$ cat config.mk
export PLATFORM = ihp-sg13g2
export DESIGN_NAME = train_sequencer_flat
export DESIGN_NICKNAME = d
export VERILOG_FILES = /design/src/rtl/train_sequencer_if.sv /design/src/rtl/train_sequencer.sv /design/src/flat_wrapper.sv
export SDC_FILE = /design/constraint.sdc
export NUM_CORES = 1
export LEC_CHECK = 0
export BUFFER_PORTS_ARGS = -buffer_cell sg13g2_buf_2
export CAP_MARGIN = 10
export CORE_MARGIN = 24
export CORE_UTILIZATION = 30
export DETAILED_ROUTE_END_ITERATION = 10
export PLACE_DENSITY_LB_ADDON = 0.08
export SYNTH_ARGS = -nofsm -noshare
export SYNTH_HDL_FRONTEND = slang
export SYNTH_SLANG_ARGS = --single-unit
$ cat constraint.sdc
create_clock -name clk -period 7.57 [get_ports clk]
set_input_delay 1.514 -clock clk [delete_from_list [all_inputs] [get_ports clk]]
set_output_delay 1.514 -clock clk [all_outputs]
set_load 0.01 [all_outputs]
$ cat src/rtl/train_sequencer_if.sv
// Sample-write, run-control and layer-drive signals of the training sequencer.
// The slave modport is the sequencer side; the master modport is the driving side.
interface train_sequencer_if;
  logic        wr_en;
  logic [1:0]  wr_addr;
  logic [31:0] wr_input_1;
  logic [31:0] wr_input_2;
  logic [31:0] wr_target_1;
  logic [31:0] wr_target_2;
  logic        start;
  logic        abort;
  logic [15:0] epochs;
  logic [31:0] o_2_1;
  logic [31:0] o_2_2;
  logic [31:0] input_1;
  logic [31:0] input_2;
  logic [31:0] target_1;
  logic [31:0] target_2;
  logic        update;
  logic        busy;
  logic        done;
  logic [1:0]  sample_idx;
  logic [15:0] epoch_cnt;
  logic [31:0] epoch_err;

  modport slave (
    input  wr_en, wr_addr, wr_input_1, wr_input_2, wr_target_1, wr_target_2,
    input  start, abort, epochs, o_2_1, o_2_2,
    output input_1, input_2, target_1, target_2, update, busy, done,
    output sample_idx, epoch_cnt, epoch_err
  );

  modport master (
    output wr_en, wr_addr, wr_input_1, wr_input_2, wr_target_1, wr_target_2,
    output start, abort, epochs, o_2_1, o_2_2,
    input  input_1, input_2, target_1, target_2, update, busy, done,
    input  sample_idx, epoch_cnt, epoch_err
  );
endinterface

$ cat src/rtl/train_sequencer.sv
// Epoch/sample sequencer for a small training network: presents each stored sample,
// waits for the network to settle, accumulates absolute error and strobes weight updates.
module train_sequencer #(
  parameter int SETTLE_CYCLES = 10,
  parameter int NSAMPLES      = 4
) (
  input logic              clk,
  input logic              reset,
  train_sequencer_if.slave bus
);

  localparam logic [2:0] IDLE   = 3'd0;
  localparam logic [2:0] LOAD   = 3'd1;
  localparam logic [2:0] SETTLE = 3'd2;
  localparam logic [2:0] UPDATE = 3'd3;
  localparam logic [2:0] FINISH = 3'd4;

  localparam logic [7:0] SETTLE_LAST = 8'(SETTLE_CYCLES - 1);
  localparam logic [1:0] LAST_IDX    = 2'(NSAMPLES - 1);

  // Differences are formed at 33 bits so the full signed Q8.24 range never overflows.
  function automatic logic [31:0] abs_diff(input logic [31:0] a, input logic [31:0] b);
    logic [32:0] d;
    logic [32:0] n;
    d = {a[31], a} - {b[31], b};
    n = 33'd0 - d;
    if (d[32]) begin
      abs_diff = n[31:0];
    end else begin
      abs_diff = d[31:0];
    end
  endfunction

  function automatic logic [31:0] sat_add3(input logic [31:0] a, input logic [31:0] b,
                                           input logic [31:0] c);
    logic [33:0] s;
    s = {2'b00, a} + {2'b00, b} + {2'b00, c};
    if (s[33:32] != 2'b00) begin
      sat_add3 = 32'hFFFF_FFFF;
    end else begin
      sat_add3 = s[31:0];
    end
  endfunction

  logic [2:0]  state_r;
  logic [7:0]  settle_cnt_r;
  logic [15:0] epochs_r;
  logic [31:0] acc_r;
  logic [31:0] err_next_s;
  logic [31:0] input_1_r, input_2_r, target_1_r, target_2_r;
  logic        update_r, busy_r, done_r;
  logic [1:0]  sample_idx_r;
  logic [15:0] epoch_cnt_r;
  logic [31:0] epoch_err_r;

  logic [31:0] mem_in1_r [NSAMPLES];
  logic [31:0] mem_in2_r [NSAMPLES];
  logic [31:0] mem_t1_r  [NSAMPLES];
  logic [31:0] mem_t2_r  [NSAMPLES];

  // Accumulator value including the sample currently being settled.
  always_comb begin
    err_next_s = 32'd0;
    err_next_s = sat_add3(acc_r, abs_diff(target_1_r, bus.o_2_1),
                          abs_diff(target_2_r, bus.o_2_2));
  end

  // Sample memory: writable only while the sequencer is idle.
  always_ff @(posedge clk or negedge reset) begin
    if (!reset) begin
      for (int i = 0; i < NSAMPLES; i++) begin
        mem_in1_r[i] <= 32'd0;
        mem_in2_r[i] <= 32'd0;
        mem_t1_r[i]  <= 32'd0;
        mem_t2_r[i]  <= 32'd0;
      end
    end else if (bus.wr_en && (state_r == IDLE)) begin
      mem_in1_r[bus.wr_addr] <= bus.wr_input_1;
      mem_in2_r[bus.wr_addr] <= bus.wr_input_2;
      mem_t1_r[bus.wr_addr]  <= bus.wr_target_1;
      mem_t2_r[bus.wr_addr]  <= bus.wr_target_2;
    end else begin
      mem_in1_r[0] <= mem_in1_r[0];
    end
  end

  // Main sequencer FSM with registered status and layer-drive outputs.
  always_ff @(posedge clk or negedge reset) begin
    if (!reset) begin
      state_r      <= IDLE;
      settle_cnt_r <= 8'd0;
      epochs_r     <= 16'd0;
      acc_r        <= 32'd0;
      input_1_r    <= 32'd0;
      input_2_r    <= 32'd0;
      target_1_r   <= 32'd0;
      target_2_r   <= 32'd0;
      update_r     <= 1'b0;
      busy_r       <= 1'b0;
      done_r       <= 1'b0;
      sample_idx_r <= 2'd0;
      epoch_cnt_r  <= 16'd0;
      epoch_err_r  <= 32'd0;
    end else if (bus.abort) begin
      state_r  <= IDLE;
      update_r <= 1'b0;
      busy_r   <= 1'b0;
      done_r   <= 1'b0;
      acc_r    <= 32'd0;
    end else begin
      update_r <= 1'b0;
      done_r   <= 1'b0;
      case (state_r)
        IDLE: begin
          busy_r <= 1'b0;
          if (bus.start && (bus.epochs != 16'd0)) begin
            state_r      <= LOAD;
            busy_r       <= 1'b1;
            sample_idx_r <= 2'd0;
            epoch_cnt_r  <= 16'd0;
            acc_r        <= 32'd0;
            epochs_r     <= bus.epochs;
          end else if (bus.start) begin
            done_r <= 1'b1;
          end else begin
            state_r <= IDLE;
          end
        end
        LOAD: begin
          input_1_r    <= mem_in1_r[sample_idx_r];
          input_2_r    <= mem_in2_r[sample_idx_r];
          target_1_r   <= mem_t1_r[sample_idx_r];
          target_2_r   <= mem_t2_r[sample_idx_r];
          settle_cnt_r <= 8'd0;
          state_r      <= SETTLE;
        end
        SETTLE: begin
          if (settle_cnt_r == SETTLE_LAST) begin
            acc_r    <= err_next_s;
            state_r  <= UPDATE;
            update_r <= 1'b1;
          end else begin
            settle_cnt_r <= settle_cnt_r + 8'd1;
          end
        end
        UPDATE: begin
          if (sample_idx_r != LAST_IDX) begin
            sample_idx_r <= sample_idx_r + 2'd1;
            state_r      <= LOAD;
          end else begin
            epoch_err_r <= acc_r;
            acc_r       <= 32'd0;
            epoch_cnt_r <= epoch_cnt_r + 16'd1;
            if ((epoch_cnt_r + 16'd1) == epochs_r) begin
              state_r <= FINISH;
              busy_r  <= 1'b0;
              done_r  <= 1'b1;
            end else begin
              state_r      <= LOAD;
              sample_idx_r <= 2'd0;
            end
          end
        end
        FINISH: begin
          state_r <= IDLE;
          busy_r  <= 1'b0;
        end
        default: begin
          state_r <= IDLE;
          busy_r  <= 1'b0;
        end
      endcase
    end
  end

  assign bus.input_1    = input_1_r;
  assign bus.input_2    = input_2_r;
  assign bus.target_1   = target_1_r;
  assign bus.target_2   = target_2_r;
  assign bus.update     = update_r;
  assign bus.busy       = busy_r;
  assign bus.done       = done_r;
  assign bus.sample_idx = sample_idx_r;
  assign bus.epoch_cnt  = epoch_cnt_r;
  assign bus.epoch_err  = epoch_err_r;

endmodule

$ cat src/flat_wrapper.sv
// flat-port wrapper written by rule: the top's interface ports become plain ports
module train_sequencer_flat 
#(
  parameter int SETTLE_CYCLES = 10,
  parameter int NSAMPLES      = 4
)
  (clk, reset, bus_wr_en, bus_wr_addr, bus_wr_input_1, bus_wr_input_2, bus_wr_target_1, bus_wr_target_2, bus_start, bus_abort, bus_epochs, bus_o_2_1, bus_o_2_2, bus_input_1, bus_input_2, bus_target_1, bus_target_2, bus_update, bus_busy, bus_done, bus_sample_idx, bus_epoch_cnt, bus_epoch_err);
  train_sequencer_if bus_i ();
  input logic clk;
  input logic reset;
  input wire logic [$bits(bus_i.wr_en)-1:0] bus_wr_en;
  input wire logic [$bits(bus_i.wr_addr)-1:0] bus_wr_addr;
  input wire logic [$bits(bus_i.wr_input_1)-1:0] bus_wr_input_1;
  input wire logic [$bits(bus_i.wr_input_2)-1:0] bus_wr_input_2;
  input wire logic [$bits(bus_i.wr_target_1)-1:0] bus_wr_target_1;
  input wire logic [$bits(bus_i.wr_target_2)-1:0] bus_wr_target_2;
  input wire logic [$bits(bus_i.start)-1:0] bus_start;
  input wire logic [$bits(bus_i.abort)-1:0] bus_abort;
  input wire logic [$bits(bus_i.epochs)-1:0] bus_epochs;
  input wire logic [$bits(bus_i.o_2_1)-1:0] bus_o_2_1;
  input wire logic [$bits(bus_i.o_2_2)-1:0] bus_o_2_2;
  output wire logic [$bits(bus_i.input_1)-1:0] bus_input_1;
  output wire logic [$bits(bus_i.input_2)-1:0] bus_input_2;
  output wire logic [$bits(bus_i.target_1)-1:0] bus_target_1;
  output wire logic [$bits(bus_i.target_2)-1:0] bus_target_2;
  output wire logic [$bits(bus_i.update)-1:0] bus_update;
  output wire logic [$bits(bus_i.busy)-1:0] bus_busy;
  output wire logic [$bits(bus_i.done)-1:0] bus_done;
  output wire logic [$bits(bus_i.sample_idx)-1:0] bus_sample_idx;
  output wire logic [$bits(bus_i.epoch_cnt)-1:0] bus_epoch_cnt;
  output wire logic [$bits(bus_i.epoch_err)-1:0] bus_epoch_err;
  assign bus_i.wr_en = bus_wr_en;
  assign bus_i.wr_addr = bus_wr_addr;
  assign bus_i.wr_input_1 = bus_wr_input_1;
  assign bus_i.wr_input_2 = bus_wr_input_2;
  assign bus_i.wr_target_1 = bus_wr_target_1;
  assign bus_i.wr_target_2 = bus_wr_target_2;
  assign bus_i.start = bus_start;
  assign bus_i.abort = bus_abort;
  assign bus_i.epochs = bus_epochs;
  assign bus_i.o_2_1 = bus_o_2_1;
  assign bus_i.o_2_2 = bus_o_2_2;
  assign bus_input_1 = bus_i.input_1;
  assign bus_input_2 = bus_i.input_2;
  assign bus_target_1 = bus_i.target_1;
  assign bus_target_2 = bus_i.target_2;
  assign bus_update = bus_i.update;
  assign bus_busy = bus_i.busy;
  assign bus_done = bus_i.done;
  assign bus_sample_idx = bus_i.sample_idx;
  assign bus_epoch_cnt = bus_i.epoch_cnt;
  assign bus_epoch_err = bus_i.epoch_err;
  train_sequencer #(.SETTLE_CYCLES(SETTLE_CYCLES), .NSAMPLES(NSAMPLES)) u_core (.clk(clk), .reset(reset), .bus(bus_i));
endmodule
==> results_dict.tcl, run 1 <==
set metrics [dict create \
    status "finished with violations" \
    violations "max-fanout violations" \
    clk_pin_slew_ns 0.02 \
    crit_start "bus_o_2_1[23]" \
    ctsHtreeMaxLevel 4 \
    metal2Wirelength_um 106000 \
    worstSetupPathType "in -> reg" \
    num_rows 135 \
    ctsLongestPathBuffers 3 \
    synthMuxAreaShare_pct 21.9 \
    hold_viol 0 \
    final_util_pct 33.1 \
    reg2reg_depth 31 \
    hold_start "u_core.bus.epoch_err[5]$_DFFE_PN0P_" \
    period_share_pct 90.6 \
    cp_max_fo 8 \
    avgSynthCellArea_um2 18.9 \
    grt_pass1_wl_um 283000 \
    tightestPinTransition_ns 1.05 \
    die_w_um 564 \
    setup_viol 0 \
    insertion_delay_ns 0.38 \
    portBuffers 395 \
    fanout_violations 1 \
    synth_area_mm2 0.0800 \
    crit_path_frequent_cell "a221oi_1" \
    nNetsFinal 4838 \
    synth_comb_area_leader "multiplexers" \
    grt_pass1_vias 34521 \
    synth.top_cell.area_share_pct 46.1 \
    stdcell_area_mm2 0.0872 \
    synth_area_leaders "dfrbpq_1 (46%), mux2_1 (16%), mux4_1 (6.1%), buf_1 (3.4%), xnor2_1 (3.3%)" \
    placed_area_mm2 0.0820 \
    cellPowerDensity_mw_per_mm2 222 \
    slowest_delay_ns 0.38 \
    layout-drive-gt1-share_pct 11.8 \
    syn2layout_area_growth_pct 9.01 \
    grt_max_degree 17 \
    yosys.cell_types.count 39 \
    skew_ns 0.0200 \
    drtPass1Iterations 5 \
    post_drt_wl_per_cell_um 42.7 \
    tns_ns 0 \
    ys_warn_count 1 \
    ctsHoldBuffers 0 \
    num_tap_cells 0 \
    cts_tree "built" \
    post_drt_via_cell_ratio 6.88 \
    synth_seq_area_share_pct 46.1 \
    worst_path_max_delay_cell "o21ai_1" \
    drtAntennaViolNets 0 \
    cts_buffers 112 \
    cts_resized 0 \
    synthCells 4223 \
    antenna_found_initial 12 \
    vias 31842 \
    holdCritPathClass "reg -> reg" \
    fin_crit_ns 6.86 \
    io_pins 396 \
    synth_simple_gate_area_share_pct 12.8 \
    grt_usage_pct 7.83 \
    clock.fmax_ghz 0.146 \
    start_util_pct 30.4 \
    synth_most_common_cell "dfrbpq_1" \
    ys_ff_latch 752 \
    syn_nets 4438 \
    synthXorXnorAreaFrac_pct 4.45 \
    drc_errors 0 \
    p_leak_uw 11.5 \
    die_y_um 564 \
    post-dp-hpwl_um 160000 \
    endpoint_kind "register" \
    vdd.ir_drop.worst_uv 8680 \
    place.gp.congestion 0.499 \
    r2r_start "u_core.bus.target_1[22]$_DFFE_PN0P_" \
    max_cap_violations 0 \
    core_area_mm2 0.263 \
    clockRootBuffer "buf_16" \
    worstPathRequired_ns 7.81 \
    yosys-top-cells-count "dfrbpq_1 (752), mux2_1 (696), buf_1 (370)" \
    die_area_mm2 0.319 \
    wl_metal3_um 89900 \
    cts_setup_buffers 0 \
    n_antenna_cell 0 \
    cts.sinks 752 \
    rsz0062_at_grt "no" \
    yosys.area.top_type "dfrbpq_1" \
    metal4WireLength_um 2040 \
    worst_ep_arrival_time_ns 7.10 \
    drv_slew 0 \
    synth_compound_area_share_pct 8.49 \
    hold_path_depth 2 \
    drtIter0Drc 1465 \
    ys.flop_type "dfrbpq_1" \
    grt-ovfl-total 0 \
    drt_wl_total_um 198000 \
    relSlewSlack_pct 58.2 \
    start_kind "input port" \
]
==> layout by cell type, fill, tap and decap left out, types with 6 or more instances in the layout <==
cell      count
dfrbpq_1    752
mux2_1      696
buf_2       402
buf_1       383
o21ai_1     264
nand2_1     232
nor2_1      191
xnor2_1     182
a21oi_1     160
mux4_1      128
inv_1       119
buf_16      114
nand2b_1    111
nor3_1      100
nand3_1      94
a221oi_1     92
nor2b_1      84
a22oi_1      68
xor2_1       63
a21o_1       62
and2_1       55
nor4_1       54
or2_1        47
nand4_1      39
and3_1       26
or3_1        26
and4_1       22
nand3b_1     16
or4_1        13
a21oi_2       6
nor3_2        6
==> final timing paths <==
path | endpoint | slack (ns)
hold / removal | u_core.bus.epoch_err[5]$_DFFE_PN0P_ | 0.28
setup reg to reg | u_core.acc_r[1]$_DFFE_PN0P_ | 1.47
hold reg to reg | u_core.bus.epoch_err[5]$_DFFE_PN0P_ | 0.28
min in group asynchronous | u_core.mem_in2_r[116]$_DFFE_PN0P_ | 1.37
setup / recovery | u_core.acc_r[1]$_DFFE_PN0P_ | 0.71
max in group asynchronous | u_core.bus.target_2[18]$_DFFE_PN0P_ | 4.41
==> metrics by stage <==
step | hold WS [ns] | power, µW | cells | worst slack, ns
final | 0.278 | 19400 | 4625 | 0.709
after detailed placement | 0.275 | 16100 | 4509 | 0.340
after global routing | 0.297 | 20600 | 4625 | 0.159
after CTS | 0.283 | 19600 | 4625 | 0.810
after floorplan | 0.277 | 14100 | 4223 | 1.54
after global placement | 0.271 | 16100 | 4509 | 0.454
==> cell type report <==
type / count / area [µm²]
fillers: 16792 / 176000
flip-flops and latches: 752 / 36800
clock buffers: 114 / 5170
clock inverters: 2 / 12.7
multi-input cells: 2851 / 38100
inverters: 120 / 657
repair buffers: 786 / 6450
==> worst max-delay path, delay by kind of cell <==
family | cells | cell delay (ns)
buffers and inverters | 5 | 0.76
AND/OR/NAND/NOR | 10 | 1.80
AO/OA/AOI/OAI | 16 | 3.06
==> layer usage <==
layer   share of wire, %  global-route usage, %
Metal5             0.040                      0
Metal4               1.0                 0.0451
Metal3                46                   13.0
Metal2                53                   18.8
==> state kept, by name (all words and copies together), names as in the netlist, 16 cells and up <==
register / flops
u_core.epochs_r: 16
u_core.bus.epoch_err: 32
u_core.acc_r: 32
u_core.bus.input_2: 32
u_core.bus.input_1: 32
u_core.mem_in2_r: 128
u_core.mem_in1_r: 128
u_core.mem_t2_r: 128
u_core.mem_t1_r: 128
u_core.bus.target_2: 32
u_core.bus.target_1: 32
u_core.bus.epoch_cnt: 16
==> logic make-up after synthesis <==
| group | count (synthesis) |
|---|---|
| AO/OA/AOI/OAI | 652 |
| XOR/XNOR | 245 |
| buffers and inverters | 620 |
| flip-flops | 752 |
| multiplexers | 824 |
| AND/OR/NAND/NOR | 1130 |
==> report_power, final <==
group | switching, µW | internal [µW] | total (µW)
Combinational | 4270 | 3520 | 7790
Sequential | 693 | 7460 | 8150
Clock | 1230 | 2190 | 3430
Note: power is estimated with default switching activity, not from simulation.
==> run 2, diff against run 1 <==
--- a/config.mk
+++ b/config.mk
@@ -5,6 +5,7 @@
 export SDC_FILE = /design/constraint.sdc
 export NUM_CORES = 1
 export LEC_CHECK = 0
+export ABC_CLOCK_PERIOD_IN_PS = 7570
 export BUFFER_PORTS_ARGS = -buffer_cell sg13g2_buf_2
 export CAP_MARGIN = 10
 export CORE_MARGIN = 24
==> constraint.sdc (replaced) <==
create_clock -name clk -period 7.57 [get_ports clk]
set_input_delay 0.3785 -clock clk [delete_from_list [all_inputs] [get_ports clk]]
set_output_delay 0.3785 -clock clk [all_outputs]
set_load 0.01 [all_outputs]
==> run 2 against run 1 <==
The run still ends with max-fanout violations unresolved. Largest cell class unchanged. Total power shrank 0.36%. Wire length shrank 0.37%. Design area shrank 0.33%. Critical path type is now reg -> reg.
==> results_dict.tcl, run 2 (same netlist as run 1, synthesis figures left out) <==
set metrics [dict create \
    post_drt_wl_per_cell_um 42.8 \
    grt-ovfl-total 0 \
    setup_ws_ns 0.899 \
    status "finished with violations" \
    worst_ep_arrival_time_ns 6.92 \
    worst_path_max_delay_cell "a221oi_1" \
    syn2layout_area_growth_pct 8.65 \
    clockRootBuffer "buf_16" \
    start_kind "register" \
    critPathTopFamily "compound AO/OA/AOI/OAI gates" \
    die_y_um 564 \
    die_w_um 564 \
    vias 31904 \
    cellPowerDensity_mw_per_mm2 222 \
    violations "max-fanout violations" \
    num_tap_cells 0 \
    cts.sinks 752 \
    tns_ns 0 \
    mostFrequentLayoutCell "dfrbpq_1" \
    worstPathRequired_ns 7.82 \
    drt_wl_total_um 197000 \
    period_share_pct 88.1 \
    total_power_uw 19300 \
    cts_resized 0 \
    portBuffers 395 \
    antenna_found_initial 10 \
    dp.cells 4481 \
    fin_cells 4594 \
    fin_crit_ns 6.67 \
    fillers 16781 \
    tightestPinTransition_ns 0.880 \
    vdd.ir_drop.worst_uv 6460 \
    core_area_mm2 0.263 \
    max_cap_violations 0 \
    p_leak_uw 11.6 \
    worstSetupPathType "reg -> reg" \
    grt_pass1_vias 34149 \
    clock.fmax_ghz 0.150 \
    slowest_delay_ns 0.54 \
    layout-drive-gt1-share_pct 11.7 \
    drv_slew 0 \
    rsz0062_at_grt "no" \
    grt_max_degree 17 \
    ctsLongestPathBuffers 3 \
    die_area_mm2 0.319 \
    clk_pin_slew_ns 0.03 \
    mostFrequentLayoutCells "dfrbpq_1 (752), mux2_1 (696), buf_2 (396), buf_1 (362), o21ai_1 (264)" \
    post-dp-hpwl_um 159000 \
    hold_viol 0 \
    cp.buffers_inverters 5 \
    drc_errors 0 \
    pre_cts_slack_ns 0.673 \
    post_drt_via_cell_ratio 6.94 \
    drtIter0Drc 1504 \
    drtPass1Iterations 5 \
    cts_tree "built" \
    io_pins 396 \
    start_util_pct 30.4 \
    cts_buffers 111 \
    holdCritPathClass "in -> reg" \
    grt_pass1_wl_um 282000 \
    n_antenna_cell 0 \
    endpoint_kind "register" \
    setup_viol 0 \
    cp_max_fo 8 \
    ctsHoldBuffers 0 \
    ctsHtreeMaxLevel 4 \
    insertion_delay_ns 0.38 \
    place.gp.congestion 0.496 \
    relSlewSlack_pct 64.9 \
    nNetsFinal 4809 \
    cts_setup_buffers 0 \
    skew_ns 0.0187 \
    fanout_violations 1 \
    num_rows 135 \
    drtAntennaViolNets 0 \
    grt_usage_pct 7.82 \
]
## run 2: cell types whose count changed in the layout (fill, tap and decap cells not counted), sizes merged
| cell | change |
|---|---|
| buf | -29 |
| inv | -2 |
## run 2: cell type report
type	instances	area, µm²	share of cell area, %
Multi-Input combinational cell	2851	38100	43.8
Sequential cell	752	36800	42.4
Timing Repair Buffer	758	6220	7.16
Clock buffer	113	5130	5.90
Inverter	120	657	0.756
## run 2: final timing paths
| path | end | cells after the start | slack (ns) | startpoint |
|---|---|---|---|---|
| worst max register to register | u_core.acc_r[5]$_DFFE_PN0P_ | 31 | 0.90 | u_core.bus.target_1[0]$_DFFE_PN0P_ |
| worst min-delay path | u_core.epochs_r[14]$_DFFE_PN0P_ | 2 | 0.20 | bus_epochs[14] |
| max in group asynchronous | u_core.mem_t1_r[85]$_DFFE_PN0P_ | 9 | 5.15 | reset |
| worst max-delay path | u_core.acc_r[5]$_DFFE_PN0P_ | 31 | 0.90 | u_core.bus.target_1[0]$_DFFE_PN0P_ |
| worst min register to register | u_core.bus.epoch_err[24]$_DFFE_PN0P_ | 2 | 0.28 | u_core.bus.epoch_err[24]$_DFFE_PN0P_ |
| min in group asynchronous | u_core.bus.input_2[22]$_DFFE_PN0P_ | 1 | 0.24 | reset |
## run 2: per-stage QoR
stage	area, µm²	util [%]	hold slack, ns
finish	86900	33.0	0.203
global route	86900	33.0	0.0360
CTS	86900	33.0	0.0538
detailed placement	81800	31.1	0.275
global placement	81800	31.1	0.271
floorplan	80000	-	0.277
## run 2: power by group
part,total [µW],switching (µW),internal [µW]
combinational,7750,4270,3480
sequential,8150,690,7460
clock,3400,1220,2170
## run 2: worst reg2reg max path, delay by kind of cell, from the launching register on
kind / cells / stage delay [ns]
AO/OA/AOI/OAI: 17 / 3.84
AND/OR/NAND/NOR: 9 / 1.57
buffers and inverters: 5 / 0.90
flip-flops: 1 / 0.25
## run 2: per-layer routing
| metal | share of wire (%) | wire, µm | vias up | GRT usage [%] |
|---|---|---|---|---|
| Metal1 | - | - | 16343 | - |
| Metal2 | 53 | 105000 | 15224 | 18.7 |
| Metal3 | 46 | 89700 | 325 | 13.0 |
| Metal4 | 1.2 | 2320 | 12 | 0.0747 |
| Metal5 | 0.038 | 74 | - | 0 |
